<file path="src/rtl/wave_event_capture.sv">
// wave_event_capture: dual-channel signal-present interval capture.
// Each channel measures start timestamp, length and peak |PD - midscale| of
// every HAVE-high interval, parks the closed event in a one-deep pending slot,
// and a round-robin arbiter feeds a single registered valid/ready output.
//
// Ports:
//   CLK_P, RESET_N            clock, async active-low reset
//   PD_A/PD_B, HAVE_A/HAVE_B  offset-binary samples and signal-present flags
//   EVT_VALID/EVT_READY       output handshake
//   EVT_CH/PEAK/LEN/TS/TRUNC  event record (channel, peak, length, start ts, truncated)
//   DROP_CNT                  saturating count of events lost to a full pending slot
module wave_event_capture #(
  parameter int unsigned MIN_LEN = 4,
  parameter int unsigned MAX_LEN = 4095
) (
  input  logic        CLK_P,
  input  logic        RESET_N,
  input  logic [13:0] PD_A,
  input  logic [13:0] PD_B,
  input  logic        HAVE_A,
  input  logic        HAVE_B,
  output logic        EVT_VALID,
  input  logic        EVT_READY,
  output logic        EVT_CH,
  output logic [13:0] EVT_PEAK,
  output logic [11:0] EVT_LEN,
  output logic [31:0] EVT_TS,
  output logic        EVT_TRUNC,
  output logic [7:0]  DROP_CNT
);

  localparam int unsigned PD_W   = 14;
  localparam int unsigned LEN_W  = 12;
  localparam int unsigned TS_W   = 32;
  localparam int unsigned DROP_W = 8;
  localparam int unsigned NCH    = 2;

  localparam logic [PD_W-1:0]   MIDSCALE  = PD_W'(8192);
  localparam logic [LEN_W-1:0]  MAX_LEN_C = LEN_W'(MAX_LEN);
  localparam logic [DROP_W-1:0] DROP_MAX  = '1;

  typedef enum logic [1:0] {
    ST_IDLE     = 2'd0,
    ST_RUN      = 2'd1,
    ST_WAIT_LOW = 2'd2
  } state_e;

  typedef struct packed {
    logic             ch;
    logic [PD_W-1:0]  peak;
    logic [LEN_W-1:0] len;
    logic [TS_W-1:0]  ts;
    logic             trunc;
  } evt_t;

  // Unsigned distance from midscale; PD = 0 yields the maximum 8192.
  function automatic logic [PD_W-1:0] mag_of(input logic [PD_W-1:0] pd);
    return (pd >= MIDSCALE) ? (pd - MIDSCALE) : (MIDSCALE - pd);
  endfunction

  logic [TS_W-1:0]   ts_q;
  state_e            state_q    [NCH];
  state_e            state_d    [NCH];
  evt_t              acc_q      [NCH];
  evt_t              acc_d      [NCH];
  evt_t              close_rec  [NCH];
  logic              close_c    [NCH];
  logic              keep_c     [NCH];
  logic              have       [NCH];
  logic [PD_W-1:0]   mag        [NCH];
  logic              pend_vld_q [NCH];
  logic              pend_vld_d [NCH];
  evt_t              pend_q     [NCH];
  evt_t              pend_d     [NCH];
  logic              grant      [NCH];
  logic              drop_c     [NCH];
  logic              out_vld_q, out_vld_d;
  evt_t              out_q, out_d;
  logic              rr_q, rr_d;
  logic              out_free, both_pend;
  logic [DROP_W-1:0] drop_q, drop_d;
  logic [DROP_W:0]   drop_sum;

  assign have[0] = HAVE_A;
  assign have[1] = HAVE_B;
  assign mag[0]  = mag_of(PD_A);
  assign mag[1]  = mag_of(PD_B);

  // Free-running timestamp.
  always_ff @(posedge CLK_P or negedge RESET_N) begin
    if (!RESET_N) ts_q <= '0;
    else          ts_q <= ts_q + TS_W'(1);
  end

  // Per-channel interval FSM: next state, accumulator update and close detection.
  always_comb begin
    for (int c = 0; c < NCH; c++) begin
      state_d[c]   = state_q[c];
      acc_d[c]     = acc_q[c];
      close_rec[c] = acc_q[c];
      close_c[c]   = 1'b0;
      keep_c[c]    = 1'b0;
      case (state_q[c])
        ST_IDLE: begin
          if (have[c]) begin
            state_d[c]     = ST_RUN;
            acc_d[c].ch    = 1'(c);
            acc_d[c].ts    = ts_q;
            acc_d[c].len   = LEN_W'(1);
            acc_d[c].peak  = mag[c];
            acc_d[c].trunc = 1'b0;
          end
        end
        ST_RUN: begin
          // A sample arriving at MAX_LEN closes the event without being counted.
          if (!have[c] || (acc_q[c].len == MAX_LEN_C)) begin
            close_c[c]         = 1'b1;
            close_rec[c].trunc = have[c];
            state_d[c]         = have[c] ? ST_WAIT_LOW : ST_IDLE;
          end else begin
            acc_d[c].len = acc_q[c].len + LEN_W'(1);
            if (mag[c] > acc_q[c].peak) acc_d[c].peak = mag[c];
          end
        end
        ST_WAIT_LOW: begin
          if (!have[c]) state_d[c] = ST_IDLE;
        end
        default: state_d[c] = ST_IDLE;
      endcase
      keep_c[c] = close_c[c] && (32'(close_rec[c].len) >= MIN_LEN);
    end
  end

  // Arbitration, output register load, pending slot refill and drop counting.
  always_comb begin
    out_free  = !out_vld_q || EVT_READY;
    both_pend = pend_vld_q[0] && pend_vld_q[1];
    grant[0]  = out_free && pend_vld_q[0] && (!pend_vld_q[1] || !rr_q);
    grant[1]  = out_free && pend_vld_q[1] && (!pend_vld_q[0] ||  rr_q);
    rr_d      = (out_free && both_pend) ? !rr_q : rr_q;

    out_vld_d = out_vld_q && !EVT_READY;
    out_d     = out_q;
    if (grant[0]) begin
      out_vld_d = 1'b1;
      out_d     = pend_q[0];
    end else if (grant[1]) begin
      out_vld_d = 1'b1;
      out_d     = pend_q[1];
    end

    for (int c = 0; c < NCH; c++) begin
      // A slot granted this cycle counts as empty for a same-cycle close.
      pend_vld_d[c] = pend_vld_q[c] && !grant[c];
      pend_d[c]     = pend_q[c];
      drop_c[c]     = 1'b0;
      if (keep_c[c]) begin
        if (!pend_vld_d[c]) begin
          pend_vld_d[c] = 1'b1;
          pend_d[c]     = close_rec[c];
        end else begin
          drop_c[c] = 1'b1;
        end
      end
    end

    drop_sum = {1'b0, drop_q} + (DROP_W+1)'(drop_c[0]) + (DROP_W+1)'(drop_c[1]);
    drop_d   = (drop_sum > (DROP_W+1)'(DROP_MAX)) ? DROP_MAX : drop_sum[DROP_W-1:0];
  end

  // State registers.
  always_ff @(posedge CLK_P or negedge RESET_N) begin
    if (!RESET_N) begin
      for (int c = 0; c < NCH; c++) begin
        state_q[c]    <= ST_IDLE;
        acc_q[c]      <= '0;
        pend_vld_q[c] <= 1'b0;
        pend_q[c]     <= '0;
      end
      out_vld_q <= 1'b0;
      out_q     <= '0;
      rr_q      <= 1'b0;
      drop_q    <= '0;
    end else begin
      for (int c = 0; c < NCH; c++) begin
        state_q[c]    <= state_d[c];
        acc_q[c]      <= acc_d[c];
        pend_vld_q[c] <= pend_vld_d[c];
        pend_q[c]     <= pend_d[c];
      end
      out_vld_q <= out_vld_d;
      out_q     <= out_d;
      rr_q      <= rr_d;
      drop_q    <= drop_d;
    end
  end

  assign EVT_VALID = out_vld_q;
  assign EVT_CH    = out_q.ch;
  assign EVT_PEAK  = out_q.peak;
  assign EVT_LEN   = out_q.len;
  assign EVT_TS    = out_q.ts;
  assign EVT_TRUNC = out_q.trunc;
  assign DROP_CNT  = drop_q;

endmodule
</file>
<file path="config.mk">
export PLATFORM = asap7
export DESIGN_NAME = wave_event_capture
export DESIGN_NICKNAME = d
export VERILOG_FILES = /design/src/rtl/wave_event_capture.sv
export SDC_FILE = /design/constraint.sdc
export NUM_CORES = 1
export LEC_CHECK = 0
export ABC_AREA = 1
export BUFFER_PORTS_ARGS = -buffer_cell BUFx4_ASAP7_75t_R
export CAP_MARGIN = 20
export CORE_MARGIN = 0.5
export CORE_UTILIZATION = 65
export CORNER = BC
export CTS_CLUSTER_DIAMETER = 25
export DETAILED_ROUTE_END_ITERATION = 12
export PLACE_DENSITY = 0.86
export SYNTH_ARGS = -nofsm -noshare
export SYNTH_HDL_FRONTEND = slang
export SYNTH_SLANG_ARGS = --single-unit
</file>
<file path="constraint.sdc">
# times in ps, capacitances in fF
create_clock -name CLK_P -period 730 [get_ports CLK_P]
set_input_delay 36.5 -clock CLK_P [delete_from_list [all_inputs] [get_ports CLK_P]]
set_output_delay 36.5 -clock CLK_P [all_outputs]
set_load 0.5 [all_outputs]
</file>
==> results of run 1 <==
## registers in the layout, indices dropped and copies added (netlist names)
signal      flops
pend_q        119
acc_q         117
EVT_TS         32
ts_q           32
EVT_PEAK       14
EVT_LEN        12
DROP_CNT        8
state_q         4
pend_vld_q      2
EVT_CH          1
EVT_TRUNC       1
EVT_VALID       1
rr_q            1
## per-stage QoR
step	setup WS [ps]	power (µW)	utilization [%]	hold slack, ps
after global placement	251	2180	71.7	37.3
final	230	2790	74.4	3.94
after floorplan	278	1960	-	19.6
after CTS	239	2780	74.4	1.00
after global routing	215	2880	74.4	1.74
after detailed placement	242	2200	71.7	37.6
## power by group through the flow
| stage | Clock, µW | Combinational (µW) | Sequential, µW |
|---|---|---|---|
| 6_report | 584 | 1180 | 1020 |
| 5_1_grt | 606 | 1240 | 1030 |
| 4_1_cts | 584 | 1170 | 1020 |
| 3_5_place_dp | 0 | 1170 | 1030 |
| 3_3_place_gp | 0 | 1150 | 1030 |
| 2_1_floorplan | 0 | 951 | 1010 |
## cell usage after synthesis, drive strengths merged
| cell | instances |
|---|---|
| DFFASRHQN | 344 |
| AO21 | 281 |
| INV | 257 |
| NOR2 | 207 |
| NAND2 | 195 |
| OAI21 | 179 |
| BUF | 91 |
| OA21 | 75 |
| AOI21 | 74 |
| AND2 | 45 |
| XOR2 | 43 |
| AND3 | 30 |
| NAND3 | 16 |
| NOR3 | 10 |
| MAJ | 8 |
| AOI211 | 6 |
| XNOR2 | 6 |
| AND4 | 4 |
| OR5 | 4 |
| OAI22 | 3 |
| OR2 | 3 |
| OR3 | 3 |
| OR4 | 3 |
| AO32 | 2 |
| AO221 | 1 |
| FA | 1 |
| OA211 | 1 |
| TIEHI | 1 |
## routing by layer
layer	vias to the layer above	routed length (µm)	track usage (%)	share of wire, %
M1	6572	-	-	-
M2	9891	1640	31.9	33
M3	1184	2620	28.5	53
M4	120	581	2.61	12
M5	0	94	2.05	1.9
M6	0	0	0	0
M7	-	0	0	0
## layout make-up
| type | count | share of cell area (%) |
|---|---|---|
| multi-input combinational | 1200 | 40.0 |
| tie | 344 | 4.91 |
| sequential | 344 | 42.5 |
| timing repair buffer | 124 | 4.10 |
| inverter | 257 | 3.71 |
| tap | 150 | 1.43 |
| clock inverter | 1 | 0.0238 |
| clock buffer | 68 | 3.25 |
## what timing repair did
item	4_1_cts	5_1_grt
hold buffers	10	0
setup endpoints to repair	0	0
setup buffers	0	0
endpoints found under the hold margin	115	0
## cells by family (layout without fill, tap and decap cells)
group	after synthesis	in the layout	synth area share, %
compound gates	622	622	23.5
simple gates	520	520	18.3
buf+inv	348	450	6.86
flops	344	344	48.0
xor+xnor	49	49	2.91
fa+ha+maj	9	9	0.462
other cells	1	344	0.0161
## path summary, 6_finish.rpt
kind / endpoint / startpoint
max: pend_q[54] / acc_q[33]
min: acc_q[114] / PD_A[9]
max reg2reg: pend_q[54] / acc_q[33]
min reg2reg: pend_q[17] / acc_q[17]
max in group asynchronous: pend_q[76] / RESET_N
min in group asynchronous: pend_q[19] / RESET_N
## worst max-delay path: cells and delay by family, from the launching register on
family | cells | cell delay [ps]
AOI/OAI and AO/OA | 1 | 21
buffers and inverters | 1 | 57
DFF | 1 | 58
and+or+nand+nor | 10 | 308
==> reports/results.tsv, run 1 <==
stage	metric	value	unit
worst_setup_path	Crit-path slowest cell	NAND2x2	
global_route	first-pass GRT wire length	8050	µm
synth	Post-Syn Area	272	µm²
final_layout	# diodes	0	
final_layout	final instance area	307	µm²
worst_setup_path	Crit. End Element	register	
placement	port buffer count	101	
worst_setup_path	R2R cell count	12	
clocking	CTS root buf	BUFx4	
placement	gp weighted congestion	0.577	
clocking	TritonCTS Buffers	39	
worst_setup_path	Worst EP required	785	ps
placement	hpwl dp	3430	µm
global_route	Congestion Overflow GR	0	
floorplan	initial core utilization	65.9	%
synth	Synth area leaders	DFFASRHQNx1 (48%), AO21x1 (9.0%), OAI21x1 (7.7%)	
global_route	vias in the first global route	16500	
pwr	Flop pwr share	36.7	%
worst_setup_path	flop2flop setup slack	230	ps
clocking	Longest Clk Path Bufs	3	
worst_setup_path	CP cell instances	NOR2x2 -> AND3x1 -> AND3x1 -> AND3x1 -> AND2x2 -> NAND2x2 -> NOR3x1 -> NOR2x1 -> NOR2x1 -> NAND2x2 -> BUFx3 -> OAI21x1	
worst_setup_path	CP most frequent cell	AND3x1	
global_route	largest net degree at the start of global routing	129	
routing	Routed WL	4930	µm
pwr	Clk pwr share	20.9	%
worst_setup_path	Crit Path Category	register to register	
floorplan	die area	460	µm²
pwr	PwrDens	9100	nW/µm²
timing	Tcrit/Tclk final	68.5	%
final_layout	synthesis-to-finish area growth	12.8	%
synth	Synth top area share	48.0	%
placement	# placed instances	2409	
pwr	internal power	1780	µW
floorplan	Core Region	412	µm²
timing	Max Slew Vio Count	0	
floorplan	Die Ht	21.4	µm
synth	syn avg cell area	0.143	µm²
final_layout	Non-Filler Instances	2488	
floorplan	Die W	21.4	µm
worst_setup_path	CP Data Arrival Time	555	ps
final_layout	fraction of layout cells with a size suffix above 1	17.9	%
final_layout	Reg area	130	µm²
worst_setup_path	crit start category	register	
synth	Post-Syn Instances	1893	
synth	YS warnings	1	
clocking	clock latency on the worst-skew pair	74	ps
hold_path	Hold Crit Class	primary input to register	
pwr	Pleak	0.139	µW
routing	drt drc	0	
timing	Hold Vio Cnt, Final	0	
worst_setup_path	max incr delay on CP	87	ps
final_layout	Layout fillers	2046	
global_route	Total Routing Usage GR	13.2	%
clocking	CTS HTree Levels	2	
pwr	P_sw	1010	µW
routing	post-route ant nets	0	
clocking	Worst-path clk slew	12	ps
flow_run	maxcap violations	0	
floorplan	I/O pins	102	
timing	clock skew	6.50	ps
hold_path	hold depth	5	
routing	1st-pass router iterations	4	
pwr	Sw Share	36.2	%
pwr	combinational power share	42.4	%
routing	WL/cell	1.98	µm
routing	vias	17800	
pwr	worst vdd ir	5400	µV
routing	1st-iter DRT viols	423	
synth	synth unique cells	37	
timing	Tmin final	500	ps
synth	#FFs+latches synth	344	
final_layout	Nets	2344	
clocking	post-cts resize count	0	
timing	Least-Margin Pin Slew	218	ps
status	outcome	finished clean	
placement	placed cell area	296	µm²
synth	dominant cell type by area after synthesis	DFFASRHQNx1	
timing	fmax	2000	MHz
worst_setup_path	CP Max Fanout	45	
clocking	clk sinks	344	
routing	vias per inst	7.14	
synth	sequential area share after synthesis	48.0	%
timing	RSZ-0062 raised after global routing	no	
final_layout	most frequent cells in the layout	DFFASRHQNx1 (344), TIEHIx1 (344), AO21x1 (280)	
timing	final setup fails	0	
floorplan	Site Rows	75	
final_layout	Multi-input gate area	123	µm²
timing	relative slew slack	31.8	%
timing	setup TNS	0	ps
clocking	CTS tree	done	
Note: power is estimated with default switching activity, not from simulation.
==> inputs of run 2 (changes only) <==
Settings changed: ABC_AREA 1 to 0, CORE_UTILIZATION 65 to 56, PLACE_DENSITY 0.86 to 0.79.
Clock period 730 ps to 440 ps, I/O delays scaled along.
==> reports/results.tsv, run 2 <==
stage	metric	value	unit
final_layout	largest reg by FF count	pend_q	
clocking	TritonCTS Buffers	18	
floorplan	die area	505	µm²
timing	Max Slew Vio Count	0	
timing	Hold Vio Cnt, Final	0	
clocking	Worst-path clk slew	14	ps
timing	fmax	2340	MHz
synth	Post-Syn Instances	1689	
timing	Tmin final	427	ps
timing	RSZ-0062 raised after global routing	no	
synth	Commonest cells post-synth	DFFASRHQNx1 (344), INVx1 (183), NAND2x1 (155)	
worst_setup_path	CP Data Arrival Time	481	ps
global_route	largest net degree at the start of global routing	120	
floorplan	I/O pins	102	
synth	Synth area leaders	DFFASRHQNx1 (50%), AOI21x1 (5.6%), NAND2x1 (5.2%)	
clocking	post-cts resize count	0	
routing	vias	16600	
synth	#FFs+latches synth	344	
placement	hpwl dp	3180	µm
global_route	Total Routing Usage GR	11.1	%
timing	relative slew slack	26.8	%
timing	clock skew	8.18	ps
timing	setup TNS	0	ps
final_layout	most frequent cells in the layout	DFFASRHQNx1 (344), TIEHIx1 (344), INVx1 (182)	
clocking	CTS tree	done	
placement	gp weighted congestion	0.566	
synth	asr flop ratio synth	100	%
floorplan	Core Region	457	µm²
routing	1st-iter DRT viols	381	
timing	final setup fails	0	
worst_setup_path	Crit Path Category	register to register	
floorplan	Site Rows	79	
timing	Least-Margin Pin Slew	234	ps
synth	sequential area share after synthesis	50.5	%
clocking	clk sinks	344	
hold_path	Hold Crit Class	primary input to register	
clocking	post-CTS setup buffers	0	
final_layout	synthesis-to-finish area growth	13.5	%
pwr	Pleak	0.141	µW
worst_setup_path	Crit. End Element	register	
routing	drt drc	0	
pwr	worst vdd ir	7960	µV
final_layout	# diodes	0	
routing	post-route ant nets	0	
pwr	PwrDens	16100	nW/µm²
timing	min setup slack post-route	12.7	ps
synth	top_reg_cell synth	DFFASRHQNx1	
timing	Tcrit/Tclk final	97.1	%
synth	YS warnings	1	
routing	WL/cell	2.02	µm
synth	Synth top area share	50.5	%
final_layout	Layout fillers	2292	
routing	1st-pass router iterations	4	
status	outcome	finished clean	
synth	syn avg cell area	0.153	µm²
worst_setup_path	CP Max Fanout	6	
worst_setup_path	Worst EP required	493	ps
worst_setup_path	crit start category	register	
floorplan	Die W	22.5	µm
placement	port buffer count	101	
global_route	vias in the first global route	15400	
synth	Post-Syn Area	258	µm²
floorplan	initial core utilization	56.5	%
final_layout	Reg area	130	µm²
synth	cell with the most instances after synthesis	DFFASRHQNx1	
final_layout	top flop regs	pend_q: 119 flops, acc_q: 117 flops	
clocking	CTS HTree Levels	1	
global_route	Congestion Overflow GR	0	
clocking	clock latency on the worst-skew pair	69	ps
routing	Routed WL	4580	µm
flow_run	maxcap violations	0	
final_layout	Multi-input gate area	113	µm²
placement	post-place setup slack	17.8	ps
floorplan	Die Ht	22.5	µm
global_route	first-pass GRT wire length	7610	µm
clocking	CTS root buf	BUFx8	
final_layout	fraction of layout cells with a size suffix above 1	29.1	%
routing	vias per inst	7.32	
final_layout	Nets	2135	
clocking	# hold bufs at CTS	21	
synth	dominant cell type by area after synthesis	DFFASRHQNx1	
final_layout	max FFs per register	119	
clocking	Longest Clk Path Bufs	3	
synth	synth unique cells	38	
==> run 2: cell count changes in the layout (fill, tap and decap cells not counted), moves of 24 or more <==
cell	delta
AND2x2	+101
OAI21x1	-142
OR3x1	+53
XNOR2x2	+24
OA21x2	+31
BUFx8	-34
NOR2x1	-176
OA211x2	+67
NAND2x2	-25
AOI21x1	+51
INVx1	-67
AO21x1	-173
==> run 2: worst max-delay path: stages, from the launching register on <==
cell and delay [ps]:
DFFASRHQNx1 56, OR5x1 42, OR2x2 25, OR4x1 34
OR4x1 32, AOI211x1 24, AND3x1 32, FAx1 29
OR3x1 35, OR3x1 29, OR2x2 23, INVx1 11
AND3x1 24, AO21x1 14
==> run 2: final cells by class <==
type,count,area share (%)
flip-flops and latches,344,44.5
multi-input cells,1058,38.4
repair buffers,152,5.13
tie cells,344,5.13
inverters,183,2.73
clock buffers,30,2.56
well taps,158,1.57
clock inverters,2,0.0547
==> run 2: cell families after synthesis <==
family,count (synthesis),synth area share [%]
compound gates,497,21.7
xor+xnor,63,3.91
fa+ha+maj,4,0.231
buf+inv,286,6.00
flops,344,50.5
other cells,1,0.0169
simple gates,494,17.6
==> run 2: path summary, 6_finish.rpt <==
kind / to / from / slack [ps] / depth (start not counted)
worst min-delay path: state_q[3] / HAVE_A / 2 / 4
min in group asynchronous: EVT_LEN[4] / RESET_N / 9 / 6
max in group asynchronous: EVT_TS[13] / RESET_N / 263 / 8
worst max register to register: DROP_CNT[2] / acc_q[34] / 13 / 13
worst max-delay path: DROP_CNT[2] / acc_q[34] / 13 / 13
worst min register to register: acc_q[59] / acc_q[59] / 38 / 1
==> run 2: layer usage <==
| layer | up-vias | track usage (%) | wire length (µm) |
|---|---|---|---|
| M1 | 6113 | - | - |
| M2 | 9460 | 27.2 | 1630 |
| M3 | 958 | 24.2 | 2460 |
| M4 | 97 | 1.61 | 424 |
| M5 | 2 | 1.14 | 66 |
| M6 | 0 | 0 | 2 |
| M7 | - | 0 | 0 |
==> run 2: power by group <==
| group | leakage (µW) | internal [µW] | switching (µW) | total [µW] |
|---|---|---|---|---|
| Combinational | 0.0937 | 1040 | 864 | 1910 |
| Clock | 0.00744 | 475 | 395 | 871 |
| Sequential | 0.0402 | 1670 | 275 | 1940 |
| Total | 0.141 | 3190 | 1530 | 4720 |
==> run 2: metrics by stage <==
stage                     util [%]  cells  instance area [µm²]  total power (µW)  hold slack [ps]
after floorplan                  -   2032                  273              3440             5.10
after global placement        62.0   2212                  283              3830             36.6
after detailed placement      62.0   2213                  284              3870             37.8
after CTS                     64.0   2266                  293              4730           0.0792
after global routing          64.2   2271                  293              4870            0.212
final                         64.2   2271                  293              4720             1.79
==> inputs of run 3 (changes only) <==
Settings changed: CORE_ASPECT_RATIO from default to 1.5.
==> reports/results.tsv, run 3 (synthesized netlist as in run 2, its figures left out) <==
stage	metric	value	unit
final_layout	# diodes	0	
routing	vias per inst	7.22	
pwr	PwrDens	15900	nW/µm²
final_layout	most frequent cells in the layout	DFFASRHQNx1 (344), TIEHIx1 (344), INVx1 (183)	
worst_setup_path	crit start category	register	
clocking	CTS tree	done	
final_layout	fraction of layout cells with a size suffix above 1	29.2	%
timing	clock skew	8.82	ps
final_layout	Non-Filler Instances	2310	
clocking	post-CTS setup buffers	0	
worst_setup_path	FF-to-FF End	DROP_CNT[4]	
routing	WL/cell	2.07	µm
worst_setup_path	CP Data Arrival Time	465	ps
flow_run	maxcap violations	0	
final_layout	synthesis-to-finish area growth	13.8	%
routing	1st-iter DRT viols	446	
worst_setup_path	family with the most delay on the worst path	simple AND/OR/NAND/NOR gates	
timing	fmax	2410	MHz
clocking	clock latency on the worst-skew pair	70	ps
routing	vias	16700	
final_layout	max FFs per register	119	
routing	drt drc	0	
worst_setup_path	CP Buf/Inv Count	1	
global_route	Total Routing Usage GR	11.6	%
clocking	# hold bufs at CTS	29	
worst_setup_path	Crit. End Element	register	
global_route	vias in the first global route	15700	
floorplan	Die W	18.5	µm
placement	# placed instances	2249	
worst_setup_path	max incr delay on CP	44	ps
clocking	Longest Clk Path Bufs	3	
clocking	clk sinks	344	
timing	RSZ-0062 raised after global routing	no	
clocking	CTS HTree Levels	1	
timing	Least-Margin Pin Slew	270	ps
final_layout	Nets	2140	
timing	relative slew slack	15.7	%
timing	Max Slew Vio Count	0	
pwr	worst vdd ir	6230	µV
worst_setup_path	RR Startpoint	acc_q[33]	
placement	gp weighted congestion	0.539	
floorplan	initial core utilization	56.4	%
routing	1st-pass router iterations	5	
floorplan	I/O pins	102	
final_layout	top flop regs	pend_q: 119 flops, acc_q: 117 flops	
clocking	post-cts resize count	0	
pwr	Pleak	0.141	µW
timing	Tmin final	415	ps
floorplan	Die Ht	27.3	µm
routing	Routed WL	4780	µm
timing	Hold Vio Cnt, Final	0	
worst_setup_path	Crit Path Category	register to register	
worst_setup_path	CP Max Fanout	5	
clocking	CTS root buf	BUFx8	
floorplan	Core Region	458	µm²
routing	post-route ant nets	0	
worst_setup_path	crit path from	acc_q[33]	
hold_path	hold depth	4	
placement	port buffer count	101	
global_route	largest net degree at the start of global routing	121	
placement	hpwl dp	3280	µm
floorplan	die area	506	µm²
hold_path	Hold Crit Class	primary input to register	
hold_path	min-delay src	HAVE_B	
timing	setup TNS	0	ps
floorplan	Site Rows	97	
final_layout	largest reg by FF count	pend_q	
clocking	Worst-path clk slew	20	ps
worst_setup_path	Worst EP required	490	ps
worst_setup_path	R2R cell count	13	
global_route	first-pass GRT wire length	7780	µm
worst_setup_path	Crit-path slowest cell	DFFASRHQNx1	
status	outcome	finished clean	
clocking	TritonCTS Buffers	17	
worst_setup_path	CP cell instances	OR5x1 -> OR2x2 -> OR4x1 -> OR4x1 -> AOI211x1 -> AND3x1 -> FAx1 -> OR3x1 -> OR3x1 -> OR2x2 -> INVx1 -> AND3x1 -> AO21x1	
global_route	Congestion Overflow GR	0	
timing	final setup fails	0	
worst_setup_path	flop2flop setup slack	25	ps
timing	Tcrit/Tclk final	94.4	%
hold_path	Hold Path End	acc_q[58]	
run 3: cell types whose count changed in the layout (fill, tap and decap cells not counted), sizes merged:
cell,change
BUF,+1
CKINVDC,+1
INV,+1
run 3: cell type report:
type / count / area (µm²)
clock buffer: 25 / 6.28
inverter: 183 / 8.00
fill: 2297 / 164
tie: 344 / 15.0
timing repair buffer: 158 / 15.3
clock inverter: 4 / 0.642
multi-input combinational: 1058 / 113
tap: 194 / 5.66
sequential: 344 / 130
run 3: through the flow:
stage | utilization, % | area (µm²) | worst slack [ps] | power [µW] | hold slack, ps
6_report | 64.1 | 294 | 24.8 | 4680 | 4.37
3_3_place_gp | 62.1 | 285 | 41.5 | 3850 | 27.0
5_1_grt | 64.1 | 294 | 16.9 | 4820 | 0.493
4_1_cts | 64.1 | 294 | 31.9 | 4680 | 0.171
2_1_floorplan | - | 273 | 39.2 | 3440 | 5.10
3_5_place_dp | 62.1 | 285 | 38.0 | 3880 | 26.4
run 3: how the worst max path moves through the flow:
stage / endpoint / slack (ps) / cells past startpoint
2_1_floorplan: DROP_CNT[2] / 39 / 14
4_1_cts: DROP_CNT[2] / 32 / 13
3_5_place_dp: DROP_CNT[2] / 38 / 13
6_report: DROP_CNT[4] / 25 / 13
3_3_place_gp: DROP_CNT[2] / 42 / 13
5_1_grt: DROP_CNT[2] / 17 / 13
run 3: power by group:
| group | total [µW] | switching (µW) | internal [µW] |
|---|---|---|---|
| clock | 805 | 400 | 405 |
| combinational | 1930 | 882 | 1050 |
| sequential | 1940 | 273 | 1670 |
| total | 4680 | 1560 | 3120 |
run 3: worst reg2reg max path: stages, from the launching register on:
cell and delay, ps:
DFFASRHQNx1 44, OR5x1 42, OR2x2 25, OR4x1 35, OR4x1 32, AOI211x1 23, AND3x1 28, FAx1 30
OR3x1 38, OR3x1 29, OR2x2 23, INVx1 11, AND3x1 24, AO21x1 14
run 3: metal layers:
layer / vias up / wire (µm) / part of all wire [%] / track usage, %
M1: 6121 / - / - / -
M2: 9611 / 1580 / 33 / 25.7
M3: 878 / 2750 / 57 / 27.5
M4: 61 / 387 / 8.1 / 1.34
M5: 0 / 65 / 1.4 / 1.55
M6: 0 / 0 / 0 / 0
M7: - / 0 / 0 / 0
